===== src/rtl/downsizing_n_if.sv =====
// Bundle of stream signals for the downsizing_n width converter.
// Wide input stream (in_*) and narrow output stream (out_*).
//   master : upstream producer / downstream consumer view (drives in_*, out_tready)
//   slave  : downsizer view (consumes in_*, drives in_tready and out_*)
interface downsizing_n_if #(
  parameter int W     = 32,
  parameter int RATIO = 4,
  parameter int CW    = $clog2(RATIO + 1)
);
  logic [W*RATIO-1:0] in_tdata;
  logic [CW-1:0]      in_tcount;
  logic               in_tlast;
  logic               in_tvalid;
  logic               in_tready;
  logic [W-1:0]       out_tdata;
  logic               out_tlast;
  logic               out_tvalid;
  logic               out_tready;

  modport master (
    output in_tdata, in_tcount, in_tlast, in_tvalid, out_tready,
    input  in_tready, out_tdata, out_tlast, out_tvalid
  );

  modport slave (
    input  in_tdata, in_tcount, in_tlast, in_tvalid, out_tready,
    output in_tready, out_tdata, out_tlast, out_tvalid
  );
endinterface


===== src/rtl/downsizing_n.sv =====
// Parametrised AXI-Stream width downsizer: one W*RATIO-bit input beat is split
// into up to RATIO W-bit output words, with partial beats (in_tcount), tlast
// propagation and zero-bubble back-to-back operation.
// Ports:
//   aclk    : clock, rising edge
//   areset  : synchronous reset, active-high
//   bus     : downsizing_n_if.slave (in_tdata/in_tcount/in_tlast/in_tvalid/in_tready,
//             out_tdata/out_tlast/out_tvalid/out_tready)
module downsizing_n #(
  parameter int W         = 32,
  parameter int RATIO     = 4,
  parameter int MSB_FIRST = 1
) (
  input  logic            aclk,
  input  logic            areset,
  downsizing_n_if.slave   bus
);
  localparam int CW = $clog2(RATIO + 1);
  localparam int IW = $clog2(RATIO);

  typedef enum logic {
    ST_EMPTY = 1'b0,
    ST_BUSY  = 1'b1
  } state_t;

  state_t             r_state;
  state_t             w_state_nxt;
  logic [W*RATIO-1:0] r_buf;
  logic [W*RATIO-1:0] w_buf_nxt;
  logic [CW-1:0]      r_cnt;
  logic [CW-1:0]      w_cnt_nxt;
  logic [CW-1:0]      w_cnt_in;
  logic               r_last;
  logic               w_last_nxt;
  logic [IW-1:0]      r_idx;
  logic [IW-1:0]      w_idx_nxt;
  logic [IW-1:0]      w_pos;
  logic               w_full;
  logic               w_at_end;
  logic               w_in_ready;
  logic               w_load;

  assign w_full = (r_state == ST_BUSY);

  // Effective word count of the incoming beat: 0 or out-of-range means a full beat
  always_comb begin
    w_cnt_in = CW'(RATIO);
    if ((bus.in_tcount == {CW{1'b0}}) || (bus.in_tcount > CW'(RATIO))) begin
      w_cnt_in = CW'(RATIO);
    end else begin
      w_cnt_in = bus.in_tcount;
    end
  end

  // The word on the output is the last valid word of the held beat
  assign w_at_end   = (CW'(r_idx) == (r_cnt - CW'(1)));
  // Ready when empty, or when the final word leaves this cycle (no bubble)
  assign w_in_ready = ~w_full | (bus.out_tready & w_at_end);
  assign w_load     = bus.in_tvalid & w_in_ready;

  // Next-state logic of the EMPTY/BUSY controller
  always_comb begin
    w_state_nxt = r_state;
    case (r_state)
      ST_EMPTY: begin
        if (bus.in_tvalid) begin
          w_state_nxt = ST_BUSY;
        end else begin
          w_state_nxt = ST_EMPTY;
        end
      end
      ST_BUSY: begin
        if (bus.out_tready & w_at_end & ~bus.in_tvalid) begin
          w_state_nxt = ST_EMPTY;
        end else begin
          w_state_nxt = ST_BUSY;
        end
      end
      default: w_state_nxt = ST_EMPTY;
    endcase
  end

  // Datapath next values: capture a beat, advance the word index, or hold (stall)
  always_comb begin
    w_buf_nxt  = r_buf;
    w_cnt_nxt  = r_cnt;
    w_last_nxt = r_last;
    w_idx_nxt  = r_idx;
    if (w_load) begin
      w_buf_nxt  = bus.in_tdata;
      w_cnt_nxt  = w_cnt_in;
      w_last_nxt = bus.in_tlast;
      w_idx_nxt  = {IW{1'b0}};
    end else if (w_full & bus.out_tready & ~w_at_end) begin
      w_idx_nxt  = r_idx + IW'(1);
    end else begin
      w_idx_nxt  = r_idx;
    end
  end

  // State and datapath registers; reset drops any partially emitted beat
  always_ff @(posedge aclk) begin
    if (areset) begin
      r_state <= ST_EMPTY;
      r_buf   <= {(W*RATIO){1'b0}};
      r_cnt   <= CW'(RATIO);
      r_last  <= 1'b0;
      r_idx   <= {IW{1'b0}};
    end else begin
      r_state <= w_state_nxt;
      r_buf   <= w_buf_nxt;
      r_cnt   <= w_cnt_nxt;
      r_last  <= w_last_nxt;
      r_idx   <= w_idx_nxt;
    end
  end

  // Word slot inside the buffer: index counts from the top when MSB_FIRST
  assign w_pos = (MSB_FIRST != 0) ? (IW'(RATIO - 1) - r_idx) : r_idx;

  assign bus.out_tdata  = r_buf[int'(w_pos)*W +: W];
  assign bus.out_tvalid = w_full;
  assign bus.out_tlast  = w_full & r_last & w_at_end;
  assign bus.in_tready  = w_in_ready;
endmodule


===== src/flat_wrapper.sv =====
// flat-port wrapper written by rule: the top's interface ports become plain ports
module downsizing_n_flat 
#(
  parameter int W         = 32,
  parameter int RATIO     = 4,
  parameter int MSB_FIRST = 1
)
  (aclk, areset, bus_in_tdata, bus_in_tcount, bus_in_tlast, bus_in_tvalid, bus_out_tready, bus_in_tready, bus_out_tdata, bus_out_tlast, bus_out_tvalid);
  downsizing_n_if #(.W(W), .RATIO(RATIO)) bus_i ();
  input  logic aclk;
  input  logic areset;
  input wire logic [$bits(bus_i.in_tdata)-1:0] bus_in_tdata;
  input wire logic [$bits(bus_i.in_tcount)-1:0] bus_in_tcount;
  input wire logic [$bits(bus_i.in_tlast)-1:0] bus_in_tlast;
  input wire logic [$bits(bus_i.in_tvalid)-1:0] bus_in_tvalid;
  input wire logic [$bits(bus_i.out_tready)-1:0] bus_out_tready;
  output wire logic [$bits(bus_i.in_tready)-1:0] bus_in_tready;
  output wire logic [$bits(bus_i.out_tdata)-1:0] bus_out_tdata;
  output wire logic [$bits(bus_i.out_tlast)-1:0] bus_out_tlast;
  output wire logic [$bits(bus_i.out_tvalid)-1:0] bus_out_tvalid;
  assign bus_i.in_tdata = bus_in_tdata;
  assign bus_i.in_tcount = bus_in_tcount;
  assign bus_i.in_tlast = bus_in_tlast;
  assign bus_i.in_tvalid = bus_in_tvalid;
  assign bus_i.out_tready = bus_out_tready;
  assign bus_in_tready = bus_i.in_tready;
  assign bus_out_tdata = bus_i.out_tdata;
  assign bus_out_tlast = bus_i.out_tlast;
  assign bus_out_tvalid = bus_i.out_tvalid;
  downsizing_n #(.W(W), .RATIO(RATIO), .MSB_FIRST(MSB_FIRST)) u_core (.aclk(aclk), .areset(areset), .bus(bus_i));
endmodule

===== config.mk =====
export PLATFORM = asap7
export DESIGN_NAME = downsizing_n_flat
export DESIGN_NICKNAME = d
export VERILOG_FILES = /design/src/rtl/downsizing_n_if.sv /design/src/rtl/downsizing_n.sv /design/src/flat_wrapper.sv
export SDC_FILE = /design/constraint.sdc
export NUM_CORES = 1
export LEC_CHECK = 0
export ABC_AREA = 0
export BUFFER_PORTS_ARGS = -buffer_cell BUFx2_ASAP7_75t_R
export CAP_MARGIN = 5
export CORE_MARGIN = 0.75
export CORE_UTILIZATION = 60
export CORNER = BC
export DETAILED_ROUTE_END_ITERATION = 16
export PLACE_DENSITY_LB_ADDON = 0.1
export SYNTH_ARGS = -nofsm -noshare
export SYNTH_HDL_FRONTEND = slang
export SYNTH_SLANG_ARGS = --single-unit

===== constraint.sdc =====
# times in ps, capacitances in fF
create_clock -name aclk -period 390 [get_ports aclk]
set_clock_uncertainty 5 [all_clocks]
set_input_delay 78 -clock aclk [delete_from_list [all_inputs] [get_ports aclk]]
set_output_delay 78 -clock aclk [all_outputs]
set_load 3 [all_outputs]

==> results of run 1 <==
-- worst max-delay path by stage --
stage	endpoint	slack (ps)	cells past startpoint
after floorplan	bus_in_tready	128	5
after global placement	u_core.r_buf[68]	97	6
after detailed placement	u_core.r_buf[65]	97	6
after CTS	bus_out_tdata[12]	48	5
after global routing	bus_out_tdata[12]	29	5
final	bus_out_tdata[12]	13	5
-- placed cells by master (no fill, tap or decap), types with 2 or more instances in the layout --
cell type and instances:
BUFx10 16, BUFx24 4, OR4x1 4, OA211x2 164
DFFHQNx1 133, BUFx3 11, BUFx6f 15, AO32x1 129
OR3x2 40, AND2x2 2, OAI21x1 3, INVx3 3
INVx1 136, AO21x1 65, AND4x1 6, AND5x1 133
INVx2 2, OR3x1 93, BUFx2 171, NAND2x1 33
OA21x2 2, AND3x1 134, NOR2x1 163, INVx6 2
INVx5 3
-- power groups by stage --
| stage | registers, mW | logic, mW | clock network [mW] |
|---|---|---|---|
| global route | 0.619 | 0.353 | 0.684 |
| global placement | 0.632 | 0.333 | 0 |
| finish | 0.617 | 0.342 | 0.670 |
| detailed placement | 0.633 | 0.334 | 0 |
| floorplan | 0.627 | 0.265 | 0 |
| CTS | 0.618 | 0.336 | 0.666 |
-- layer usage --
layer,GRT usage [%],vias to the layer above,share of wire [%]
M7,0,-,0
M2,42.03,8103,33
M5,3.491,0,2.7
M1,-,5542,-
M6,0,0,0
M4,6.118,152,17
M3,31.56,1652,47
-- registers in the layout, indices dropped and copies added (netlist names) --
register               flops
u_core.r_last              1
u_core.bus.out_tvalid      1
u_core.r_buf             128
u_core.r_idx               2
u_core.r_cnt               3
-- worst max-delay path, cell delays in order, from the launching register on --
cell      delay, ps
DFFHQNx3         58
BUFx6f           26
NAND2x1          38
OA211x2          25
AO21x1           14
BUFx2            17
-- layout make-up --
type                       instances  area (um2)  share of cell area [%]
multi-input combinational        978       99.28                   58.15
tap                              120       3.499                   2.050
sequential                       135       39.41                   23.08
inverter                         139       6.138                   3.595
timing repair buffer             197       15.91                   9.317
clock inverter                     8       1.006                  0.5892
clock buffer                      24       5.497                   3.219
-- cell families after synthesis --
family	synth area share [%]
compound gates	25.60
buf+inv	13.72
flops	24.50
simple gates	36.18
-- through the flow --
stage / area, um2 / worst slack, ps
2_1_floorplan: 160.7 / 128.2
3_3_place_gp: 163.9 / 97.39
3_5_place_dp: 163.9 / 96.98
4_1_cts: 170.4 / 48.29
5_1_grt: 170.7 / 28.82
6_report: 170.7 / 13.24
==> results.yml, run 1 <==
drt:
  drt_wl_total_um: 4720
  drc_errors: 0
  wl_per_cell_um: 2.948
  vias_per_cell: 9.650
  drt-initial-drc-count: 827
  m4_length_um: 817
  ant_nets: 0
  wl_m3_um: 2225
  drt_pass1_iterations: 4
  num_vias: 15450
  wl_m2_um: 1550
clock_tree:
  tritoncts: "done"
  clockBufferDepth: 2
  clockRootBuffer: "BUFx4"
  clkSlewWorstSetupHoldPaths_ps: 16
  ctsHoldBuffers: 0
  postCtsSetupRepairBufs: 0
  htree_levels: 4
  clock_latency_ps: 63
  cts.sinks: 135
  cts_buffers: 17
  cts_resized: 0
worst_setup_path:
  path_class: "reg -> out"
  required_ps: 307
  startpoint_type: "flip-flop"
  critPathLaunch: "u_core.r_idx[0]"
  cp.arrival_ps: 294
  worstSetupEndpointType: "primary output"
  r2r_end: "u_core.r_buf[126]"
  path_max_fanout: 76
  r2r_slack_ps: 29
  reg2reg_from: "u_core.r_idx[1]"
  ff2ff_path_depth: 7
pwr:
  power_mw: 1.630
  switchingPower_uw: 484.1
  peakVddDrop_uv: 5478
  comb_power_share_pct: 21.0
  total_leakage_power_nw: 118.3
  pwr-share-seq_pct: 37.9
  clkPwrFrac_pct: 41.1
  internal_power_mw: 1.146
  p_sw_share_pct: 29.70
  powerDensity_nw_per_um2: 9547
floorplan:
  initial_core_util_pct: 60.82
  ioPinCount: 171
  coreArea_um2: 264.2
  die_w_um: 17.86
  die_area_um2: 319.1
  rows: 60
  fp.dieH_um: 17.86
final_layout:
  drive_gt1_share_pct: 30.25
  antennaDiodeCount: 0
  final_cell_count_no_fill: 1601
  fillers: 1504
  fin_nets: 1604
  post-route-util_pct: 64.62
  syn_to_final_growth_pct: 6.261
sta:
  worstMarginPinSlew_ps: 249.5
  finalMaxSlewViolations: 0
  finalSetupViolCount: 0
  hold_slack_ps: 43.49
  rsz0062_at_grt: "no"
  relSlewSlack_pct: 22.03
  hold_viol_final: 0
  finalSetupTns_ps: 0
  clock.fmax_mhz: 2654
  fin_crit_ps: 376.8
  finalCritPeriodShare_pct: 96.60
yosys:
  ys_seq_elements: 135
  yosysSeqAreaShare_pct: 24.50
  synthCells: 1460
  synth.avg_cell_area_um2: 0.1100
  yosysMostFrequentCell: "BUFx2"
  yosysWarnings: 1
  syn_nets: 1596
  synth_cell_types: 26
  synth_area_um2: 160.7
  synth_top_area_share_pct: 24.50
  synth_common_cells: "BUFx2, OA211x2, NOR2x1, INVx1, DFFHQNx1"
  ys.flop_type: "DFFHQNx1"
  async_flop_share_pct: 0
  synthTopCellsByArea: "DFFHQNx1, OA211x2, AND5x1, AO32x1, NOR2x1"
  synth_largest_area_cell: "DFFHQNx1"
placed_design:
  dp.cells: 1568
  post-dp-hpwl_um: 2819
  place.gp.congestion: 0.5779
  port_buffers: 170
flow_run:
  drv_cap: 0
global_route:
  grt_max_degree: 136
  first_global_vias: 12700
  gr-usage-all-layers_pct: 16.94
  grt_pass1_wl_um: 7019
  overflow: 0
hold_path:
  min_path_cells: 3
  hold_end: "u_core.r_buf[58]"
  hp-start: "bus_in_tdata[58]"
  hold_path.class: "in -> reg"
run_status:
  outcome: "completed"
Power figures use the tool's default switching activity.
==> run 2, diff against run 1 <==
- BUFFER_PORTS_ARGS: -buffer_cell BUFx2_ASAP7_75t_R -> not set
- DONT_BUFFER_PORTS: not set -> 1
==> run 2 against run 1 <==
The flow now finishes with violations (max-slew violations, negative setup slack); combinational power shrank 16%; routed wire length is 1.1% lower; clock power shrank 13%; sequential cell count unchanged; setup slack worse by 43 ps; design area decreased by 7.9%; register-to-register slack better by 15 ps; critical endpoint is now u_core.r_idx[1]; largest cell class unchanged; largest power group is now registers.
==> results.yml, run 2 (same netlist as run 1, synthesis figures left out) <==
worst_setup_path:
  startpoint_type: "input port"
  r2r_end: "u_core.r_buf[54]"
  cp.arrival_ps: 466
  worstSetupEndpointType: "flip-flop"
  ff2ff_path_depth: 7
  cpPeakStageDelay_ps: 79
  required_ps: 436
  path_cells: "BUFx24 -> BUFx24 -> INVx1 -> AO31x2 -> AND4x1"
  crit_top_cell: "BUFx24"
  reg2reg_from: "u_core.r_idx[1]"
  r2r_slack_ps: 44
  path_class: "in -> reg"
  path_max_fanout: 145
  slowest_stage: "INVx1"
placed_design:
  post-dp-hpwl_um: 2777
  place.gp.congestion: 0.6018
  port_buffers: 0
  dp.cells: 1394
floorplan:
  rows: 60
  ioPinCount: 171
  fp.dieH_um: 17.86
  die_w_um: 17.86
  coreArea_um2: 264.2
  die_area_um2: 319.1
  initial_core_util_pct: 60.82
clock_tree:
  postCtsSetupRepairBufs: 0
  cts_resized: 0
  cts_buffers: 17
  clockRootBuffer: "BUFx4"
  clkSlewWorstSetupHoldPaths_ps: 13
  ctsHoldBuffers: 0
  clock_latency_ps: 67
  clockBufferDepth: 2
  cts.sinks: 135
  htree_levels: 4
  tritoncts: "done"
pwr:
  total_leakage_power_nw: 109.9
  peakVddDrop_uv: 4705
  powerDensity_nw_per_um2: 9488
  power_mw: 1.493
global_route:
  grt_max_degree: 265
  overflow: 0
  first_global_vias: 11650
  gr-usage-all-layers_pct: 16.80
  grt_pass1_wl_um: 6851
drt:
  num_vias: 14250
  wl_m2_um: 1552
  vias_per_cell: 9.984
  wl_m3_um: 2106
  wl_per_cell_um: 3.272
  m4_length_um: 741
  drt_pass1_iterations: 6
  drt_wl_total_um: 4669
  drc_errors: 0
  ant_nets: 0
  drt-initial-drc-count: 698
hold_path:
  hp-start: "bus_in_tdata[122]"
  min_path_cells: 2
  hold_end: "u_core.r_buf[122]"
  hold_path.class: "in -> reg"
sta:
  finalSetupViolCount: 5
  worstMarginPinSlew_ps: 446.3
  hold_viol_final: 0
  clock.fmax_mhz: 2380
  relSlewSlack_pct: -39.47
  fin_crit_ps: 420.2
  finalCritPeriodShare_pct: 107.8
  setup_ws_ps: -30.23
  rsz0062_at_grt: "no"
  finalMaxSlewViolations: 219
final_layout:
  syn_to_final_growth_pct: -2.096
  antennaDiodeCount: 0
  final_cell_count_no_fill: 1427
  fin_nets: 1431
  layout_commonest_cell: "OA211x2"
  drive_gt1_share_pct: 20.96
  layout_common_cells: "OA211x2, NOR2x1, INVx1"
  regMostFlops: "u_core.r_buf"
  largest_register_ffs: 128
  fillers: 1512
  reg_top3: "u_core.r_buf (128), u_core.r_cnt (3), u_core.r_idx (2)"
run_status:
  violations: "max-slew violations, negative setup slack"
  outcome: "finished with violations"
flow_run:
  drv_cap: 0
==> run 2: layout make-up <==
| class | count | area (um2) | area share (%) |
|---|---|---|---|
| multi-input combinational | 978 | 99.28 | 63.11 |
| sequential | 135 | 39.41 | 25.05 |
| inverter | 139 | 6.153 | 3.911 |
| clock buffer | 22 | 4.622 | 2.938 |
| timing repair buffer | 24 | 3.616 | 2.299 |
| tap | 120 | 3.499 | 2.224 |
| clock inverter | 9 | 0.7290 | 0.4634 |
==> run 2: layer usage <==
layer | share of wire [%] | up-vias | track usage (%)
M7 | 0.45 | - | 0.6702
M6 | 0.064 | 4 | 0.09731
M5 | 5.2 | 8 | 5.402
M4 | 16 | 158 | 7.486
M3 | 45 | 1336 | 30.05
M2 | 33 | 7546 | 39.63
M1 | - | 5195 | -
==> run 2: worst max-delay path: cells and delay by family <==
kind,cells,cell delay (ps)
buffers and inverters,3,148
AOI/OAI and AO/OA,1,37
and+or+nand+nor,1,22
==> run 2: power breakdown <==
group / total [mW] / internal [mW] / switching, mW / leakage, nW
sequential: 0.619 / 0.578 / 0.0410 / 22.0
combinational: 0.288 / 0.126 / 0.162 / 83.0
clock: 0.585 / 0.348 / 0.238 / 4.96
==> run 2: worst max path at each step <==
stage	end	cells past startpoint	slack (ps)	start
after detailed placement	bus_out_tdata[17]	5	111	u_core.r_idx[0]
after CTS	bus_out_tdata[17]	5	46	u_core.r_idx[0]
after floorplan	bus_in_tready	5	128	bus_out_tready
final	u_core.r_idx[1]	5	-30	bus_in_tvalid
after global placement	u_core.r_buf[99]	4	103	bus_in_tvalid
after global routing	bus_out_tdata[14]	5	32	u_core.r_idx[0]
==> run 2: stage by stage <==
step / hold slack, ps / area (um2) / util, % / TNS (ps) / worst slack (ps)
floorplan: 55.60 / 160.7 / - / 0 / 128.2
global placement: 63.11 / 151.1 / 57.19 / 0 / 103.5
detailed placement: 62.91 / 151.1 / 57.19 / 0 / 111.5
CTS: 29.76 / 156.4 / 59.21 / 0 / 45.82
global route: 27.55 / 157.3 / 59.54 / 0 / 31.75
finish: 27.88 / 157.3 / 59.54 / -104.7 / -30.23
==> run 3, diff against run 2 <==
- CORE_MARGIN: 0.75 -> not set
==> run 3 against run 2 <==
The run ends with max-slew violations unresolved; design area is 0.41% higher; power is 4.4% higher; utilization is 0.24 points higher; sequential cell count stayed put; worst hold slack better by 2.4 ps; non-clock buffer count stayed put; maximum frequency is 20% higher; register-to-register slack better by 49 ps; sequential power hardly changed; critical endpoint is now bus_out_tdata[24].
==> results.yml, run 3 (same netlist as run 1, synthesis figures left out) <==
worst_setup_path:
  crit_end: "bus_out_tdata[24]"
  cpPeakStageDelay_ps: 76
  r2r_end: "u_core.r_idx[1]"
  path_cells: "BUFx6f -> NOR2x1 -> AO21x1 -> AO21x1"
  cp.arrival_ps: 268
  crit_top_cell: "AO21x1"
  r2r_slack_ps: 93
  required_ps: 307
  worstSetupEndpointType: "primary output"
  reg2reg_from: "u_core.r_idx[0]"
  critPathLaunch: "u_core.r_idx[0]"
  startpoint_type: "flip-flop"
  ff2ff_path_depth: 6
  path_class: "reg -> out"
  slowest_stage: "DFFHQNx3"
  path_max_fanout: 48
placed_design:
  place.gp.congestion: 0.5752
  port_buffers: 0
  placed_area_um2: 150.9
  post-dp-hpwl_um: 2784
floorplan:
  coreArea_um2: 264.2
  die_area_um2: 337.2
  rows: 60
  fp.dieH_um: 18.36
  die_w_um: 18.36
  ioPinCount: 171
  initial_core_util_pct: 60.82
clock_tree:
  clockBufferDepth: 2
  htree_levels: 4
  tritoncts: "done"
  cts.sinks: 135
  clock_latency_ps: 64
  cts_buffers: 17
  clkSlewWorstSetupHoldPaths_ps: 14
  clockRootBuffer: "BUFx4"
  cts_resized: 0
  postCtsSetupRepairBufs: 0
  ctsHoldBuffers: 0
sta:
  finalMaxSlewViolations: 41
  finalCritPeriodShare_pct: 90.11
  relSlewSlack_pct: -5.630
  fin_crit_ps: 351.4
  rsz0062_at_grt: "no"
  finalSetupTns_ps: 0
  worstMarginPinSlew_ps: 338.0
  clock.fmax_mhz: 2846
  hold_viol_final: 0
  finalSetupViolCount: 0
  hold_slack_ps: 30.29
final_layout:
  fin_area_um2: 157.9
  fin_nets: 1431
  syn_to_final_growth_pct: -1.697
  largest_register_ffs: 128
  regMostFlops: "u_core.r_buf"
  layout_common_cells: "OA211x2, NOR2x1, INVx1"
  layout_commonest_cell: "OA211x2"
  fillers: 1486
  post-route-util_pct: 59.78
  final-seq-area_um2: 39.41
  multi_input_area_um2: 99.28
  drive_gt1_share_pct: 21.02
  antennaDiodeCount: 0
  reg_top3: "u_core.r_buf (128), u_core.r_cnt (3), u_core.r_idx (2)"
global_route:
  overflow: 0
  grt_pass1_wl_um: 6777
  gr-usage-all-layers_pct: 15.66
  use_m4_pct: 7.177
  top_usage_layer: "M2"
  m2_usage_pct: 38.33
  first_global_vias: 11550
  m3_usage_pct: 26.30
  grt_max_degree: 265
drt:
  ant_nets: 0
  drt_pass1_iterations: 5
  wl_m2_um: 1528
  vias_per_cell: 9.966
  num_vias: 14230
  wl_per_cell_um: 3.263
  drt_wl_total_um: 4660
  wl_m3_um: 2024
  m4_length_um: 811
  drc_errors: 0
  drt-initial-drc-count: 682
flow_run:
  drv_cap: 0
pwr:
  p_sw_share_pct: 28.29
  switchingPower_uw: 440.8
  pwr-share-seq_pct: 39.7
  powerDensity_nw_per_um2: 9863
  peakVddDrop_uv: 4585
  total_leakage_power_nw: 110.6
  comb_power_share_pct: 18.1
  internal_power_mw: 1.117
  clkPwrFrac_pct: 42.2
hold_path:
  min_path_cells: 2
  hold_path.class: "in -> reg"
run_status:
  outcome: "finished with violations"
  violations: "max-slew violations"
==> run 3: metal layers <==
layer / share of wire, % / vias up
M6: 0.064 / 0
M2: 33 / 7408
M5: 6.3 / 4
M1: - / 5196
M7: 0 / -
M4: 17 / 165
M3: 43 / 1459
==> run 3: layout make-up <==
class | instances | share of cell area [%]
clock buffers | 26 | 3.572
flip-flops and latches | 135 | 24.95
clock inverters | 6 | 0.3323
repair buffers | 24 | 2.179
multi-input cells | 978 | 62.85
well taps | 120 | 2.215
inverters | 139 | 3.896
==> run 3: power groups by stage <==
stage / logic (mW) / registers (mW) / clock network [mW]
after CTS: 0.251 / 0.619 / 0.655
final: 0.282 / 0.619 / 0.657
after global placement: 0.249 / 0.634 / 0
after global routing: 0.290 / 0.621 / 0.671
after detailed placement: 0.251 / 0.634 / 0
after floorplan: 0.265 / 0.627 / 0
==> run 3: how the worst min path moves through the flow <==
stage | startpoint | endpoint
after floorplan | u_core.r_idx[1] | u_core.r_idx[1]
after global placement | u_core.r_idx[1] | u_core.r_idx[1]
after detailed placement | u_core.r_idx[1] | u_core.r_idx[1]
after CTS | bus_in_tdata[119] | u_core.r_buf[119]
after global routing | bus_in_tdata[59] | u_core.r_buf[59]
final | bus_in_tdata[120] | u_core.r_buf[120]
==> run 3: through the flow <==
stage               instances  power, mW  worst slack [ps]
CTS                      1426      1.525             41.86
global route             1428      1.582             32.87
finish                   1428      1.558             38.59
floorplan                1460     0.8926             128.2
detailed placement       1394     0.8846             89.79
global placement         1394     0.8830             102.5
==> run 3: worst max-delay path: cells and delay by family (launching register included) <==
family,cells,cell delay (ps)
AND/OR/NAND/NOR,1,18
flip-flops,1,76
AO/OA/AOI/OAI,2,48
buffers and inverters,1,37
